`config.mk`:
```
export PLATFORM = ihp-sg13g2
export DESIGN_NAME = led_pattern_sequencer
export DESIGN_NICKNAME = d
export VERILOG_FILES = /design/src/rtl/led_seq_pkg.sv /design/src/rtl/led_pattern_sequencer_btn_debounce.sv /design/src/rtl/led_pattern_sequencer.sv
export SDC_FILE = /design/constraint.sdc
export NUM_CORES = 1
export LEC_CHECK = 0
export BUFFER_PORTS_ARGS = -buffer_cell sg13g2_buf_4
export CAP_MARGIN = 40
export CORE_MARGIN = 35
export CORE_UTILIZATION = 43
export CTS_BUF_LIST = sg13g2_buf_16
export CTS_CLUSTER_DIAMETER = 50
export CTS_CLUSTER_SIZE = 8
export DETAILED_ROUTE_END_ITERATION = 8
export PLACE_DENSITY_LB_ADDON = 0.1
export RECOVER_POWER = 25
export SYNTH_ARGS = -nofsm -noshare
export SYNTH_HDL_FRONTEND = slang
export SYNTH_SLANG_ARGS = --single-unit
```
`constraint.sdc`:
```
create_clock -name clk -period 4.2 [get_ports clk]
set_input_delay 0.63 -clock clk [delete_from_list [all_inputs] [get_ports clk]]
set_output_delay 0.63 -clock clk [all_outputs]
set_load 0.05 [all_outputs]
```
`src/rtl/led_seq_pkg.sv`:
```
// LED sequencer shared types: mode encoding, per-mode step counts, pattern tables.
// Latency: pure constants and combinational helper functions.
// Backpressure: none.
package led_seq_pkg;

   typedef enum logic [1:0] {
      MODE_BAR   = 2'd0,
      MODE_CHASE = 2'd1,
      MODE_BLINK = 2'd2
   } mode_e;

   localparam logic [2:0] BAR_STEPS   = 3'd5;
   localparam logic [2:0] CHASE_STEPS = 3'd4;
   localparam logic [2:0] BLINK_STEPS = 3'd2;

   // Entry [0] is step 0; bit 3 is the leftmost LED.
   localparam logic [4:0][3:0] BAR_PAT   = {4'b1111, 4'b1110, 4'b1100, 4'b1000, 4'b0000};
   localparam logic [3:0][3:0] CHASE_PAT = {4'b0001, 4'b0010, 4'b0100, 4'b1000};
   localparam logic [1:0][3:0] BLINK_PAT = {4'b1111, 4'b0000};

   function automatic logic [2:0] step_count(input mode_e m);
      case (m)
         MODE_BAR:   step_count = BAR_STEPS;
         MODE_CHASE: step_count = CHASE_STEPS;
         MODE_BLINK: step_count = BLINK_STEPS;
         default:    step_count = BAR_STEPS;
      endcase
   endfunction

   function automatic mode_e next_mode(input mode_e m);
      case (m)
         MODE_BAR:   next_mode = MODE_CHASE;
         MODE_CHASE: next_mode = MODE_BLINK;
         default:    next_mode = MODE_BAR;
      endcase
   endfunction

   // Out-of-range steps light nothing rather than aliasing into another entry.
   function automatic logic [3:0] pattern_lookup(input mode_e m, input logic [2:0] s);
      pattern_lookup = 4'b0000;
      case (m)
         MODE_BAR:   if (s < BAR_STEPS)   pattern_lookup = BAR_PAT[s];
         MODE_CHASE: if (s < CHASE_STEPS) pattern_lookup = CHASE_PAT[s[1:0]];
         MODE_BLINK: if (s < BLINK_STEPS) pattern_lookup = BLINK_PAT[s[0]];
         default:    pattern_lookup = 4'b0000;
      endcase
   endfunction

endpackage

```
`src/rtl/led_pattern_sequencer_btn_debounce.sv`:
```
// Button conditioner: 2-flop synchronizer, stability counter, press pulse on debounced 0->1.
// Latency: clean edge to press pulse is 2+DEBOUNCE_CYC cycles; release gives no pulse.
// Backpressure: none; press is a single-cycle pulse the consumer must take.
module btn_debounce #(
   parameter int DEBOUNCE_CYC = 65536
) (
   input  logic clk,
   input  logic rst,
   input  logic btn,
   output logic press
);

   localparam int CW = $clog2(DEBOUNCE_CYC + 1);

   logic [1:0]    sync_q;
   logic          level_q;
   logic [CW-1:0] cnt_q;
   logic          synced;

   assign synced = sync_q[1];

   // Synchronize, then accept a new level only after it has held for DEBOUNCE_CYC cycles.
   always_ff @(posedge clk) begin
      if (rst) begin
         sync_q  <= 2'b00;
         level_q <= 1'b0;
         cnt_q   <= '0;
         press   <= 1'b0;
      end else begin
         sync_q <= {sync_q[0], btn};
         press  <= 1'b0;
         if (synced == level_q) begin
            cnt_q <= '0;
         end else if (cnt_q == CW'(DEBOUNCE_CYC - 1)) begin
            cnt_q   <= '0;
            level_q <= synced;
            press   <= synced;
         end else begin
            cnt_q <= cnt_q + CW'(1);
         end
      end
   end

endmodule

```
`src/rtl/led_pattern_sequencer.sv`:
```
// 4-LED pattern sequencer: prescaled step enable, 3-mode pattern select, mode/pause buttons.
// Latency: led reflects a new (mode, step) one cycle after the tick or press that caused it.
// Backpressure: none; free-running, frozen only by the pause state.
module led_pattern_sequencer
   import led_seq_pkg::*;
#(
   parameter int TICK_DIV     = 8388608,
   parameter int DEBOUNCE_CYC = 65536,
   parameter int LED_W        = 4
) (
   input  logic             clk,
   input  logic             rst,
   input  logic             btn_mode,
   input  logic             btn_pause,
   output logic [LED_W-1:0] led,
   output logic [1:0]       mode,
   output logic             paused,
   output logic             tick
);

   localparam int PW = $clog2(TICK_DIV);

   logic [PW-1:0] presc_q, presc_nxt;
   logic [2:0]    step_q, step_nxt;
   mode_e         mode_q, mode_nxt;
   logic          paused_nxt;
   logic          mode_press, pause_press;

   btn_debounce #(.DEBOUNCE_CYC(DEBOUNCE_CYC)) u_db_mode (
      .clk   (clk),
      .rst   (rst),
      .btn   (btn_mode),
      .press (mode_press)
   );

   btn_debounce #(.DEBOUNCE_CYC(DEBOUNCE_CYC)) u_db_pause (
      .clk   (clk),
      .rst   (rst),
      .btn   (btn_pause),
      .press (pause_press)
   );

   assign tick = (presc_q == PW'(TICK_DIV - 1)) && !paused;
   assign mode = mode_q;

   // Next state: a mode press overrides any coincident tick; pause toggles independently.
   always_comb begin
      mode_nxt   = mode_q;
      step_nxt   = step_q;
      presc_nxt  = presc_q;
      paused_nxt = paused;
      if (mode_press) begin
         mode_nxt  = next_mode(mode_q);
         step_nxt  = 3'd0;
         presc_nxt = '0;
      end else if (!paused) begin
         if (tick) begin
            presc_nxt = '0;
            step_nxt  = (step_q == step_count(mode_q) - 3'd1) ? 3'd0 : step_q + 3'd1;
         end else begin
            presc_nxt = presc_q + PW'(1);
         end
      end
      if (pause_press) paused_nxt = !paused;
   end

   // Register state; led is looked up from next state so it lands with the step change.
   always_ff @(posedge clk) begin
      if (rst) begin
         presc_q <= '0;
         step_q  <= 3'd0;
         mode_q  <= MODE_BAR;
         paused  <= 1'b0;
         led     <= '0;
      end else begin
         presc_q <= presc_nxt;
         step_q  <= step_nxt;
         mode_q  <= mode_nxt;
         paused  <= paused_nxt;
         led     <= LED_W'(pattern_lookup(mode_nxt, step_nxt));
      end
   end

endmodule

```
`ihp-sg13g2_excerpts/config.mk`:
```
# Excerpt of ihp-sg13g2/config.mk
# The design's config.mk overrides what is set with ?=.
export DONT_USE_CELLS += \
sg13g2_lgcp_1 \
sg13g2_sighold \
sg13g2_slgcp_1 \
sg13g2_dfrbp_2
export MIN_ROUTING_LAYER    ?= Metal2
export MAX_ROUTING_LAYER    ?= Metal5
```
`ihp-sg13g2_excerpts/tech.lef`:
```
# Excerpt of ihp-sg13g2/lef/sg13g2_tech.lef
LAYER Metal1
  TYPE ROUTING ;
  DIRECTION HORIZONTAL ;
  PITCH 0.42 ;
  WIDTH 0.16 ;
END Metal1
LAYER Metal2
  TYPE ROUTING ;
  DIRECTION VERTICAL ;
  PITCH 0.48 ;
  WIDTH 0.20 ;
END Metal2
LAYER Metal3
  TYPE ROUTING ;
  DIRECTION HORIZONTAL ;
  PITCH 0.42 ;
  WIDTH 0.20 ;
END Metal3
LAYER Metal4
  TYPE ROUTING ;
  DIRECTION VERTICAL ;
  PITCH 0.48 ;
  WIDTH 0.20 ;
END Metal4
LAYER Metal5
  TYPE ROUTING ;
  DIRECTION HORIZONTAL ;
  PITCH 0.42 ;
  WIDTH 0.20 ;
END Metal5
# Excerpt of ihp-sg13g2/lef/sg13g2_stdcell.lef
SITE CoreSite
  CLASS CORE ;
  SIZE 0.48 BY 3.78 ;
END CoreSite
```
`ihp-sg13g2_excerpts/setRC.tcl`:
```
# Excerpt of ihp-sg13g2/setRC.tcl
# Resistance in kohm and capacitance in pF, per um of wire. Final timing uses extracted values instead.
set_layer_rc -layer Metal2 -resistance 2.53519E-03 -capacitance 1.69121E-04
set_layer_rc -layer Metal3 -resistance 1.54329E-03 -capacitance 1.82832E-04
set_layer_rc -layer Metal4 -resistance 6.31424E-04 -capacitance 1.66454E-04
set_layer_rc -layer Metal5 -resistance 6.84051E-04 -capacitance 8.57431E-05
set_wire_rc -signal -resistance 2.07259E-03 -capacitance 1.73072E-04
set_wire_rc -clock -resistance 2.48603E-03 -capacitance 1.44812E-04
```
`ihp-sg13g2_excerpts/cells.lib`:
```
/* Excerpt of the cell library that the flow read, with its values unchanged. Cells: for some kinds
   of gate, the type with the most total area after synthesis of the first run. Some cells of the
   worst setup path after layout of the first run are included. Delay tables are given for some arcs
   of that path. Other cells, attributes and tables are omitted. */
/* ihp-sg13g2/lib/sg13g2_stdcell_typ_1p20V_25C.lib */
library (sg13g2_stdcell_typ_1p20V_25C) {
  delay_model : table_lookup;
  capacitive_load_unit (1,pf);
  leakage_power_unit : "1pW";
  time_unit : "1ns";
  voltage_unit : "1V";
  nom_temperature : 25;
  nom_voltage : 1.2;
  operating_conditions (sg13g2_stdcell_typ_1p20V_25C) {
    process : 1;
    temperature : 25;
    voltage : 1.2;
  }
  lu_table_template (TIMING_DELAY_7x7ds1) {
    variable_1 : input_net_transition;
    variable_2 : total_output_net_capacitance;
  }
  cell (sg13g2_and4_1) {
    area : 14.5152;
    pin (X) {
      direction : "output";
      function : "(A*B*C*D)";
      max_capacitance : 0.3;
      timing () {
        related_pin : "B";
        timing_sense : positive_unate;
        timing_type : combinational;
        cell_rise (TIMING_DELAY_7x7ds1) {
          index_1 ("0.0186, 0.0966, 0.174, 0.3294, 0.6408, 1.263, 2.5074");
          index_2 ("0.001, 0.0234, 0.039, 0.0648, 0.108, 0.18, 0.3");
          values ( \
            "0.127583, 0.210797, 0.255763, 0.328406, 0.44857, 0.647727, 0.979931", \
            "0.157046, 0.240545, 0.285983, 0.35858, 0.478557, 0.678141, 1.0117", \
            "0.18056, 0.26552, 0.311143, 0.383898, 0.504006, 0.703886, 1.036", \
            "0.217087, 0.304998, 0.350972, 0.42413, 0.544678, 0.744496, 1.07682", \
            "0.270831, 0.3647, 0.411112, 0.48413, 0.604255, 0.804193, 1.13718", \
            "0.345623, 0.453648, 0.501508, 0.574126, 0.69408, 0.894551, 1.22651", \
            "0.453219, 0.583462, 0.636456, 0.712449, 0.833553, 1.03429, 1.36555" \
          );
        }
      }
    }
    pin (A) {
      direction : "input";
      capacitance : 0.00236977;
    }
    pin (B) {
      direction : "input";
      capacitance : 0.00249579;
    }
    pin (C) {
      direction : "input";
      capacitance : 0.00249119;
    }
    pin (D) {
      direction : "input";
      capacitance : 0.00249915;
    }
  }
  cell (sg13g2_dfrbpq_1) {
    area : 48.9888;
    cell_leakage_power : 510.516;
    pin (Q) {
      direction : "output";
      function : "IQ";
      max_capacitance : 0.3;
    }
    pin (CLK) {
      direction : "input";
      capacitance : 0.00276968;
    }
    pin (D) {
      direction : "input";
      capacitance : 0.00141962;
    }
    pin (RESET_B) {
      direction : "input";
      capacitance : 0.00508666;
    }
    ff (IQ,IQN) {
      clear : "RESET_B'";
      clocked_on : "CLK";
      next_state : "D";
    }
  }
  cell (sg13g2_nor2_1) {
    area : 7.2576;
    cell_leakage_power : 82.9235;
    pin (Y) {
      direction : "output";
      function : "!(A+B)";
      max_capacitance : 0.3;
    }
    pin (A) {
      direction : "input";
      capacitance : 0.00304068;
    }
    pin (B) {
      direction : "input";
      capacitance : 0.00291906;
    }
  }
  cell (sg13g2_nor3_1) {
    area : 9.072;
    pin (Y) {
      direction : "output";
      function : "!(A+B+C)";
      max_capacitance : 0.3;
      timing () {
        related_pin : "C";
        timing_sense : negative_unate;
        timing_type : combinational;
        cell_rise (TIMING_DELAY_7x7ds1) {
          index_1 ("0.0186, 0.0966, 0.174, 0.3294, 0.6408, 1.263, 2.5074");
          index_2 ("0.001, 0.0234, 0.039, 0.0648, 0.108, 0.18, 0.3");
          values ( \
            "0.05497, 0.255903, 0.392517, 0.618077, 0.995398, 1.62475, 2.67217", \
            "0.079928, 0.28532, 0.42247, 0.648649, 1.02742, 1.6559, 2.70405", \
            "0.0963977, 0.315647, 0.452484, 0.678887, 1.0568, 1.68655, 2.73439", \
            "0.11943, 0.375461, 0.516709, 0.74326, 1.12112, 1.75048, 2.79877", \
            "0.152682, 0.473243, 0.633798, 0.873176, 1.25466, 1.88333, 2.93113", \
            "0.200094, 0.611651, 0.809913, 1.09075, 1.50509, 2.14683, 3.19143", \
            "0.268871, 0.802406, 1.05985, 1.41127, 1.91209, 2.6306, 3.7215" \
          );
        }
      }
    }
    pin (A) {
      direction : "input";
      capacitance : 0.00301098;
    }
    pin (B) {
      direction : "input";
      capacitance : 0.00302226;
    }
    pin (C) {
      direction : "input";
      capacitance : 0.00289876;
    }
  }
  cell (sg13g2_xor2_1) {
    area : 14.5152;
    cell_leakage_power : 184.817;
    pin (X) {
      direction : "output";
      function : "(A^B)";
      max_capacitance : 0.3;
    }
    pin (A) {
      direction : "input";
      capacitance : 0.00574527;
    }
    pin (B) {
      direction : "input";
      capacitance : 0.00513561;
    }
  }
}
```
* The excerpt's cells in the synthesized netlist of the first run
Instances and area:
- dfrbpq_1 | number 75, area of all instances 3674.2 sq um
- nor2_1 | number 74, area of all instances 537.1 sq um
- xor2_1 | number 35, area of all instances 508.0 sq um
- and4_1 | number 8, area of all instances 116.1 sq um
- nor3_1 | number 7, area of all instances 63.5 sq um
- types not in the excerpt (25) | number 181, area of all instances 1807.1 sq um
- all cells | number 380, area of all instances 6706.0 sq um

* Slew, load and delay along the final worst setup path of the first run
Loads are pin plus wire capacitance. Wire resistance can move a delay away from a plain table lookup.
Start of the path: kind reg-to-output, launch clock arrival 0.2090 ns
Arcs:
- dfrbpq_1 | pins CLK->Q, edge in and out rise->rise, input wire delay 0.0000 ns, input transition 0.0231 ns, fanout 3, output load 0.0138 pF, cell delay 0.1956 ns
- nand2_1 | pins A->Y, edge in and out rise->fall, input wire delay 0.0001 ns, input transition 0.0645 ns, fanout 3, output load 0.0114 pF, cell delay 0.0920 ns
- nor3_1 | pins C->Y, edge in and out fall->rise, input wire delay 0.0001 ns, input transition 0.0802 ns, fanout 6, output load 0.0272 pF, cell delay 0.3124 ns
- and4_1 | pins B->X, edge in and out rise->rise, input wire delay 0.0005 ns, input transition 0.3633 ns, fanout 7, output load 0.0430 pF, cell delay 0.3683 ns
- buf_4 | pins A->X, edge in and out rise->rise, input wire delay 0.0004 ns, input transition 0.1907 ns, fanout 1, output load 0.0537 pF, cell delay 0.1915 ns
At the end point: data arrival time 1.3711 ns, required time 3.5700 ns, setup slack 2.1989 ns

==> metrics, run 1 <==
Metal3 Wirelength=4258 microns; status=finished with violations; CTS tree=done; # H-tree levels=4; power density cells=around 220 nW/um^2; period utilisation layout=0.4765; total number of vias=2600; Layout Nets=492; Hold EP=u_db_mode.sync_q[1]$_SDFF_PP0_; Synth cell types=30; post-CTS sizing=0; CTS Root Cell=buf_16; Period minus WS final=2.001 ns; worst-path maximum fanout=7; Post-Synthesis Cell Area=6706 sq um; Metal2 WL=around 4600 microns; Worst VDD drop=2.461 mV; clk buf depth=2; pin count of the biggest net entering global routing=17; Max-slew headroom=0.8397; post-synthesis register bit count=75; share of cells above drive strength 1=0.05295; DR pass1 iterations=4; final hold viol count=0; Psw=~250 uW; count of port buffers added during placement=11; setup violators final=0; hold_sp=u_db_mode.sync_q[0]$_SDFF_PP0_; total power=1.820 mW; P_int=1.566 mW; vias per cell=5.295; slowest CP cell=and4_1; hold crit path type=flip-flop to flip-flop; max-fanout violation count=1; Antenna Nets Post-Route=0; worst hold stages=1; Initial Util=0.4442; placed wire-length estimate=6590 microns; Sw Share=0.1394; clk_skew=0.003280 ns; Wirelength per Cell=18.29 microns; Highest Signal Layer=Metal4; die span in y=194.9 microns; Cells after Synth=between 300 and 400; CP Capture Type=output port; r2r setup slk=roughly 2.4 ns; total gr overflow=0; share of power burned in the clock network=0.452; clock-pin transition on the worst setup and hold timing paths=0.02 ns; Critical path buffers and inverters=1; Max Slew Vio Count=0; Seq/Total Area, Yosys=0.5479; num rows=32; maxcap violations=0; RR Startpoint=presc_q[8]$_SDFFE_PP0N_; synth warn=1; Total GRT Usage=0.03298; Tapcells=0; vias in the first global route=2634; CP max stage delay=between 0.3 and 0.4 ns; Setup crit start kind=flip-flop; Metal4 wire len=95 microns; Worst-Skew Late Latency=0.21 ns; initial antenna violation count=0; total negative slack=0 ns; Slew @ Worst Pin=0.4019 ns; reg-to-reg endpoint=led[2]$_SDFF_PP0_; Comb pwr share=0.012; die span in x=194.9 microns; boundary pin count=12; critical path arrival=~1.4 ns; postcts setup bufs=0; Setup CP Type=flip-flop to output port; Top Family by Delay on Critical Path=simple AND/OR/NAND/NOR gates; First DRT Iteration DRCs=90; clock sink count=75; Antenna Cells=0; # hold bufs at CTS=0; Avg Cell Area, Syn=17.65 sq um; final wirelength=8979 microns; CP cell instances=nand2_1 > nor3_1 > and4_1 > buf_4; post-route DRC violation count=0; Placer Congestion=between 0.4 and 0.5; global-route wire length before repair=~15000 microns; Worst Path Required=3.57 ns; sequential share of power=0.536; CTS Buf Count=17; Fmax=499.7 MHz; failing checks=max-fanout violations; RSZ-0062 raised after global routing=false; full die area=37980 sq um; Worst R2R Path Depth=7; Area Overhead vs Synth=21.83%; leak pwr=469.3 nW; Core Region=between 15000 and 20000 sq um
==> layout make-up <==
type	count	area [sq um]
multi-input combinational	283	2872
tie	75	544.3
clock inverter	5	27.22
fill	860	6926
timing repair buffer	27	232.2
clock buffer	17	771.1
inverter	9	48.99
sequential	75	3674
==> worst reg2reg max path, stage delays in order (launching register included) <==
cell and delay [ns]:
dfrbpq_1 0.20, nand2_1 0.09, nor3_1 0.31, nand4_1 0.45
xnor2_1 0.21, nor2_1 0.11, o21ai_1 0.08, a221oi_1 0.16
==> through the flow <==
stage,hold slack (ns),util,setup slack (ns),cell area [sq um],cells
4_1_cts,0.2612,0.5441,2.173,8214,491
2_1_floorplan,0.2464,-,2.506,7243,454
3_3_place_gp,0.2475,0.4912,2.426,7415,469
5_1_grt,0.2679,0.5412,2.076,8170,491
6_report,0.2564,0.5412,2.199,8170,491
3_5_place_dp,0.2521,0.4912,2.402,7415,469
==> state kept, by name (all words and copies together), names as in the netlist <==
signal	count
presc_q	23
u_db_mode.cnt_q	17
u_db_pause.cnt_q	17
led	4
step_q	3
mode	2
u_db_mode.sync_q	2
u_db_pause.sync_q	2
paused	1
u_db_mode.level_q	1
u_db_mode.press	1
u_db_pause.level_q	1
u_db_pause.press	1
==> cell usage after synthesis <==
master    number  area [sq um]
nand3b_1       5         63.50
buf_1         11         79.83
inv_1          9         48.99
nor4_1         2         21.77
nor2b_2        1         12.70
a22oi_1        1         10.85
nand2_1       29         210.5
nand4_1       12         130.6
nor2_1        74         537.1
buf_8          1         23.59
nand3_1       17         154.2
a21o_1         1         12.70
or2_1          2         18.14
mux2_1         3         54.43
nand2b_1       7         63.50
and3_1         7         88.91
nor2b_1       13         117.9
and4_2         2         32.66
dfrbpq_1      75          3674
tiehi          1         7.258
and4_1         8         116.1
nor3_1         7         63.50
xor2_1        35         508.0
a221oi_1       2         29.03
nor2_2         1         10.89
a21oi_1       15         136.1
or4_1          2         29.03
and2_1         7         63.50
xnor2_1       21         304.8
o21ai_1        9         81.65
==> power groups by stage <==
stage	combinational (mW)	sequential, mW	clock (mW)
floorplan	0.0168	0.982	0
global placement	0.0214	0.983	0
detailed placement	0.0216	0.983	0
CTS	0.0217	0.975	0.843
global route	0.0253	0.975	0.870
finish	0.0219	0.975	0.823
==> logic make-up after synthesis <==
logic type / Yosys count / share of synthesized area
AOI/OAI and AO/OA: 28 / 0.04031
xor gates and xnor gates: 56 / 0.1212
buffers and inverters: 21 / 0.02273
DFF: 75 / 0.5479
muxes: 3 / 0.008117
other: 1 / 0.001082
and+or+nand+nor: 196 / 0.2587
==> how the worst max path moves through the flow <==
stage / startpoint / to / cells past startpoint
floorplan: paused$_SDFFE_PP0P_ / tick / 4
global placement: rst / presc_q[14]$_SDFFE_PP0N_ / 7
detailed placement: rst / presc_q[13]$_SDFFE_PP0N_ / 7
CTS: presc_q[10]$_SDFFE_PP0N_ / tick / 4
global route: presc_q[10]$_SDFFE_PP0N_ / tick / 4
finish: presc_q[8]$_SDFFE_PP0N_ / tick / 4
==> metal layers <==
metal / vias up / global-route usage
Metal2: 1103 / 0.07246
Metal3: 23 / 0.06045
Metal4: 0 / 0
Metal1: 1474 / -
Metal5: - / 0
==> cell usage in the layout, fill, tap and decap left out, types with 3 or more instances in the layout <==
| cell | n |
|---|---|
| inv_1 | 14 |
| nor3_1 | 7 |
| nand3b_1 | 5 |
| buf_1 | 22 |
| xnor2_1 | 21 |
| mux2_1 | 3 |
| nand3_1 | 17 |
| nor2_1 | 74 |
| buf_4 | 5 |
| nor2b_1 | 13 |
| nand2_1 | 29 |
| buf_16 | 17 |
| a21oi_1 | 15 |
| dfrbpq_1 | 75 |
| xor2_1 | 35 |
| tiehi | 75 |
| nand4_1 | 12 |
| and3_1 | 7 |
| and4_1 | 8 |
| nand2b_1 | 7 |
| and2_1 | 7 |
| o21ai_1 | 9 |
No activity file was read; power rests on OpenSTA's default activity.
==> inputs of run 2 (changes only) <==
--- a/config.mk
+++ b/config.mk
@@ -5,6 +5,7 @@
 export SDC_FILE = /design/constraint.sdc
 export NUM_CORES = 1
 export LEC_CHECK = 0
+export ABC_AREA = 1
 export BUFFER_PORTS_ARGS = -buffer_cell sg13g2_buf_4
 export CAP_MARGIN = 40
 export CORE_MARGIN = 35
==> constraint.sdc (replaced) <==
create_clock -name clk -period 1.9 [get_ports clk]
set_input_delay 0.285 -clock clk [delete_from_list [all_inputs] [get_ports clk]]
set_output_delay 0.285 -clock clk [all_outputs]
set_load 0.05 [all_outputs]
==> metrics, run 2 <==
First DRT Iteration DRCs=82; Commonest cells post-synth=77 x nor2_1, 75 x dfrbpq_1, 73 x inv_1; total negative slack=-1.622 ns; full die area=36660 sq um; Cells after Synth=412; vias in the first global route=3006; most common cell after layout, fill and taps aside=buf_1; Post-Layout Cell Count=between 600 and 700; sequential share of power=0.529; Wirelength per Cell=15.74 microns; utilization after layout=0.6512; share of cells above drive strength 1=0.2884; die span in y=191.5 microns; period utilisation layout=1.150; slowest CP cell=nand4_1; Worst Path Required=2.00 ns; critical path arrival=2.28 ns; Max Slew Vio Count=0; area leader, netlist=dfrbpq_1; leak pwr=362.2 nW; Total GRT Usage=0.03770; biggest regs=presc_q: 23 flops, u_db_mode.cnt_q: 17 flops, u_db_pause.cnt_q: 17 flops; CTS tree=done; Worst-Skew Late Latency=0.21 ns; clock sink count=75; Post-Synthesis Cell Area=6343 sq um; clk buf depth=2; # H-tree levels=4; Top Family by Delay on Critical Path=simple AND/OR/NAND/NOR gates; area post-placement=7539 sq um; commonest non-fill, non-tap cells in the layout=96 x buf_1, 75 x tiehi, 71 x dfrbpq_1; Worst VDD drop=9.598 mV; Layout Nets=629; clk_skew=0.009108 ns; pin count of the biggest net entering global routing=17; Antenna Cells=0; Synth cell types=27; Tapcells=0; Initial Util=0.4475; total power=between 4 and 5 mW; setup violators final=9; Reg with most FFs=presc_q; placed wire-length estimate=6651 microns; CTS Buf Count=17; boundary pin count=12; design area=9230 sq um; RSZ-0062 raised after global routing=true; hold crit path type=input pin to flip-flop; commonest register cell after synthesis=dfrbpq_1; top-count cell post-synth=nor2_1; status=finished with violations; Area Overhead vs Synth=45.51%; final hold viol count=0; Antenna Nets Post-Route=0; num rows=31; Setup CP Type=flip-flop to flip-flop; die span in x=~190 microns; Placer Congestion=0.4620; count of port buffers added during placement=11; Sw Share=0.1437; final setup margin=-0.2845 ns; Critical path buffers and inverters=2; Core Region=14170 sq um; Psw=approximately 580 uW; failing checks=max-fanout violations, negative setup slack; share of the synthesized area in the top cell type=0.5792; CP Capture Type=flip-flop; final wirelength=10040 microns; # hold bufs at CTS=0; initial antenna violation count=0; largest cells by area after synthesis=dfrbpq_1 58%, nor2_1 8.8%, nor3_1 7.7%; Max-slew headroom=0.8993; CP cell instances=inv_4 > nand3_1 > nor3_2 > nand4_1 > nor3_2 > nand4_1 > nor3_2 > nand4_1 > nor3_2 > buf_2 > nand2_2 > nand3_1 > nand2_2 > nand2_2 > nand2_2 > nor2_1 > nor2_2 > nor2_2; power density cells=441.0 nW/um^2; Slew @ Worst Pin=about 0.25 ns; Fmax=between 400 and 500 MHz; P_int=3.485 mW; post-synthesis register bit count=75; CP max stage delay=0.20 ns; post-route DRC violation count=0; vias per cell=4.655; Avg Cell Area, Syn=15.40 sq um; global-route wire length before repair=between 15000 and 20000 microns; Comb pwr share=0.015; clock-pin transition on the worst setup and hold timing paths=0.02 ns; max-fanout violation count=1; max reg flops=23; total number of vias=2970; share of power burned in the clock network=0.455; total gr overflow=0; Period minus WS final=2.185 ns; Seq/Total Area, Yosys=0.5792; maxcap violations=0; DR pass1 iterations=4; worst-path maximum fanout=5; Setup crit start kind=flip-flop; Inst Count DP=554; synth warn=1; CTS Root Cell=buf_16
run 2: cell count changes in the layout (fill, tap and decap cells not counted), sizes merged, moves of 10 or more:
cell   change
and4      -10
buf       +98
inv       +76
nand2     +34
nor3      +53
xnor2     -17
xor2      -34
run 2: timing repair:
item | CTS | global route
setup endpoints to repair | 19 | 54
cloned | 0 | 0
resized for setup | 18 | 95
setup buffers | 65 | 21
pin swaps | 2 | 23
run 2: power groups by stage:
| stage | Clock (mW) | Combinational (mW) | Sequential [mW] |
|---|---|---|---|
| 2_1_floorplan | 0 | 0.0342 | 2.17 |
| 3_3_place_gp | 0 | 0.0455 | 2.17 |
| 3_5_place_dp | 0 | 0.0461 | 2.17 |
| 4_1_cts | 1.89 | 0.0567 | 2.15 |
| 5_1_grt | 1.94 | 0.0715 | 2.15 |
| 6_report | 1.85 | 0.0626 | 2.15 |
run 2: worst reg2reg max path: stages, from the launching register on:
cell and delay [ns]:
dfrbpq_2 0.19, inv_4 0.03, nand3_1 0.09, nor3_2 0.10, nand4_1 0.15, nor3_2 0.16, nand4_1 0.19, nor3_2 0.14
nand4_1 0.20, nor3_2 0.14, buf_2 0.13, nand2_2 0.06, nand3_1 0.12, nand2_2 0.09, nand2_2 0.05, nand2_2 0.06
nor2_1 0.08, nor2_2 0.05, nor2_2 0.04
run 2: logic make-up after synthesis:
family | synth area share
buffers and inverters | 0.07494
AND/OR/NAND/NOR | 0.3084
XOR/XNOR | 0.01144
flip-flops | 0.5792
AO/OA/AOI/OAI | 0.02489
other | 0.001144
run 2: routing by layer:
layer	GRT usage	wire [microns]	up-vias
Metal1	-	-	1709
Metal2	0.09737	5835	1227
Metal4	0.001546	257	0
Metal3	0.05631	3946	34
Metal5	0	0	-
run 2: layout make-up:
| class | instances | area [sq um] |
|---|---|---|
| Clock inverter | 15 | 81.65 |
| Timing Repair Buffer | 125 | 1085 |
| Tie cell | 75 | 544.3 |
| Sequential cell | 75 | 3681 |
| Fill cell | 733 | 4944 |
| Multi-Input combinational cell | 256 | 2593 |
| Inverter | 75 | 473.6 |
| Clock buffer | 17 | 771.1 |
run 2: final timing paths:
path / start / slack [ns] / end / depth (start not counted)
setup / recovery: paused$_SDFFE_PP0P_ / -0.28 / led[3]$_SDFF_PP0_ / 18
hold / removal: btn_pause / 0.23 / u_db_pause.sync_q[0]$_SDFF_PP0_ / 2
hold reg to reg: u_db_pause.sync_q[0]$_SDFF_PP0_ / 0.26 / u_db_pause.sync_q[1]$_SDFF_PP0_ / 1
setup reg to reg: paused$_SDFFE_PP0P_ / -0.28 / led[3]$_SDFF_PP0_ / 18
run 2: stage by stage:
step | worst slack [ns] | hold slack (ns)
finish | -0.2845 | 0.2287
floorplan | -0.4846 | 0.2435
detailed placement | -0.1453 | 0.2580
global placement | -0.04853 | 0.2492
global route | -0.4427 | 0.2125
CTS | -0.1358 | 0.2097
==> inputs of run 3 (changes only) <==
--- a/config.mk
+++ b/config.mk
@@ -8,6 +8,8 @@
 export ABC_AREA = 1
 export BUFFER_PORTS_ARGS = -buffer_cell sg13g2_buf_4
 export CAP_MARGIN = 40
+export CELL_PAD_IN_SITES_DETAIL_PLACEMENT = 1
+export CELL_PAD_IN_SITES_GLOBAL_PLACEMENT = 1
 export CORE_MARGIN = 35
 export CORE_UTILIZATION = 43
 export CTS_BUF_LIST = sg13g2_buf_16
==> metrics, run 3 (synthesis gave the netlist of run 2 again) <==
status=finished with violations; failing checks=max-fanout violations, negative setup slack; register area=3683 sq um; num rows=31; count of port buffers added during placement=11; maxcap violations=0; Total GRT Usage=0.04306; Worst Path Required=1.99 ns; CP Capture Type=flip-flop; full die area=around 37000 sq um; worst hold stages=2; global-route wire length before repair=~19000 microns; CP max stage delay=0.19 ns; pin count of the biggest net entering global routing=17; design area=9076 sq um; biggest regs=presc_q: 23 flops, u_db_mode.cnt_q: 17 flops, u_db_pause.cnt_q: 17 flops; Max-slew headroom=0.8912; RSZ-0062 raised after global routing=true; Setup crit start kind=flip-flop; total power=4.038 mW; Antenna Cells=0; share of cells above drive strength 1=0.2813; CTS Root Cell=buf_16; RR Startpoint=paused$_SDFFE_PP0P_; Reg with most FFs=presc_q; max reg flops=23; hold crit path type=input pin to flip-flop; CP cell instances=inv_4 > nand3_1 > nor3_2 > buf_1 > nand4_1 > nor3_2 > nand4_1 > nor3_2 > nand4_1 > nor3_2 > buf_2 > nand2_2 > nand3_1 > buf_4 > nand2_2 > nand2_2 > nand2_2 > nor2_1 > nor2_1 > nor2_1; slowest CP cell=dfrbpq_2; Period minus WS final=2.235 ns; placed wire-length estimate=7799 microns; critical path arrival=2.32 ns; Multi-input gate area=2602 sq um; Max Slew Vio Count=0; CTS tree=done; final wirelength=12010 microns; initial antenna violation count=0; vias per cell=4.979; most common cell after layout, fill and taps aside=buf_1; Layout Nets=616; Worst VDD drop=6.716 mV; Worst-Skew Late Latency=about 0.21 ns; Core Region=14170 sq um; # H-tree levels=4; total number of vias=around 3100; # hold bufs at CTS=0; clk_skew=0.007182 ns; reg-to-reg endpoint=led[3]$_SDFF_PP0_; Tapcells=0; CTS Buf Count=17; period utilisation layout=1.176; utilization after layout=0.6403; total gr overflow=0; boundary pin count=12; leak pwr=around 300 nW; Setup CP Type=flip-flop to flip-flop; power density cells=444.9 nW/um^2; DR pass1 iterations=4; r2r setup slk=-0.33 ns; commonest non-fill, non-tap cells in the layout=93 x buf_1, 75 x tiehi, 70 x dfrbpq_1; Area Overhead vs Synth=43.08%; die span in y=191.5 microns; Placer Congestion=0.4620; vias in the first global route=roughly 3200; area post-placement=7532 sq um; clk buf depth=2; post-route DRC violation count=0; setup violators final=9; clock-pin transition on the worst setup and hold timing paths=around 0.020 ns; clock sink count=75; Fmax=447.5 MHz; max-fanout violation count=1; Initial Util=0.4475; final setup margin=-0.3347 ns; Antenna Nets Post-Route=0; Slew @ Worst Pin=0.2727 ns; filler cell count=965; hold_sp=btn_mode; Wirelength per Cell=19.53 microns; worst-path maximum fanout=5; Hold EP=u_db_mode.sync_q[0]$_SDFF_PP0_; final hold viol count=0; First DRT Iteration DRCs=103; Worst R2R Path Depth=20; pre-CTS setup slack=-0.1447 ns; die span in x=approximately 190 microns; Worst Hold Slack=0.2268 ns
## run 3: cell count changes in the layout (fill, tap and decap cells not counted), moves of 2 or more
cell     before  now
nor4_2        0    2
buf_4         7   10
nor4_1        2    0
buf_2        16    4
inv_1        56   46
buf_1        96   93
a21oi_2       3    1
a21oi_1      11   13
## run 3: cell type report
cell class                      count  area share
Sequential cell                    75      0.4058
Multi-Input combinational cell    256      0.2867
Timing Repair Buffer              112      0.1074
Clock buffer                       17     0.08497
Tie cell                           75     0.05998
Inverter                           75     0.05218
Clock inverter                      5    0.002999
## run 3: worst max-delay path by stage
| stage | endpoint | from | slack, ns |
|---|---|---|---|
| floorplan | led[3]$_SDFF_PP0_ | paused$_SDFFE_PP0P_ | -0.48 |
| global placement | led[3]$_SDFF_PP0_ | paused$_SDFFE_PP0P_ | -0.06 |
| detailed placement | led[1]$_SDFF_PP0_ | paused$_SDFFE_PP0P_ | -0.14 |
| CTS | led[1]$_SDFF_PP0_ | paused$_SDFFE_PP0P_ | -0.14 |
| global route | led[3]$_SDFF_PP0_ | paused$_SDFFE_PP0P_ | -0.55 |
| finish | led[3]$_SDFF_PP0_ | paused$_SDFFE_PP0P_ | -0.33 |
## run 3: stage by stage
stage          setup TNS [ns]  cells
6_report               -1.799    615
3_5_place_dp           -2.122    553
3_3_place_gp          -0.2928    553
5_1_grt                -9.029    615
2_1_floorplan          -2.576    486
4_1_cts               -0.6179    604
## run 3: where the power goes
group / internal (mW) / switching [mW]
Combinational: 0.0164 / 0.0408
Clock: 1.30 / 0.530
Sequential: 2.15 / 0.00310
Total: 3.46 / 0.574
## run 3: routing by layer
layer	up-vias	wire length, microns	share of wire	track usage
Metal5	-	7	0.00058	0
Metal2	1358	7361	0.61	0.1144
Metal1	1677	-	-	-
Metal4	2	136	0.011	0
Metal3	25	4504	0.38	0.06321
## run 3: critical path, delay by kind of cell (launching register included)
kind,cells,cell delay [ns]
simple gates,16,1.56
buf+inv,4,0.36
flops,1,0.19
## run 3: timing repair
item	4_1_cts	5_1_grt
endpoints found under the hold margin	0	0
endpoints found under the setup margin	38	50
pin swaps	5	14
setup buffers	29	20
gates resized for setup	28	68
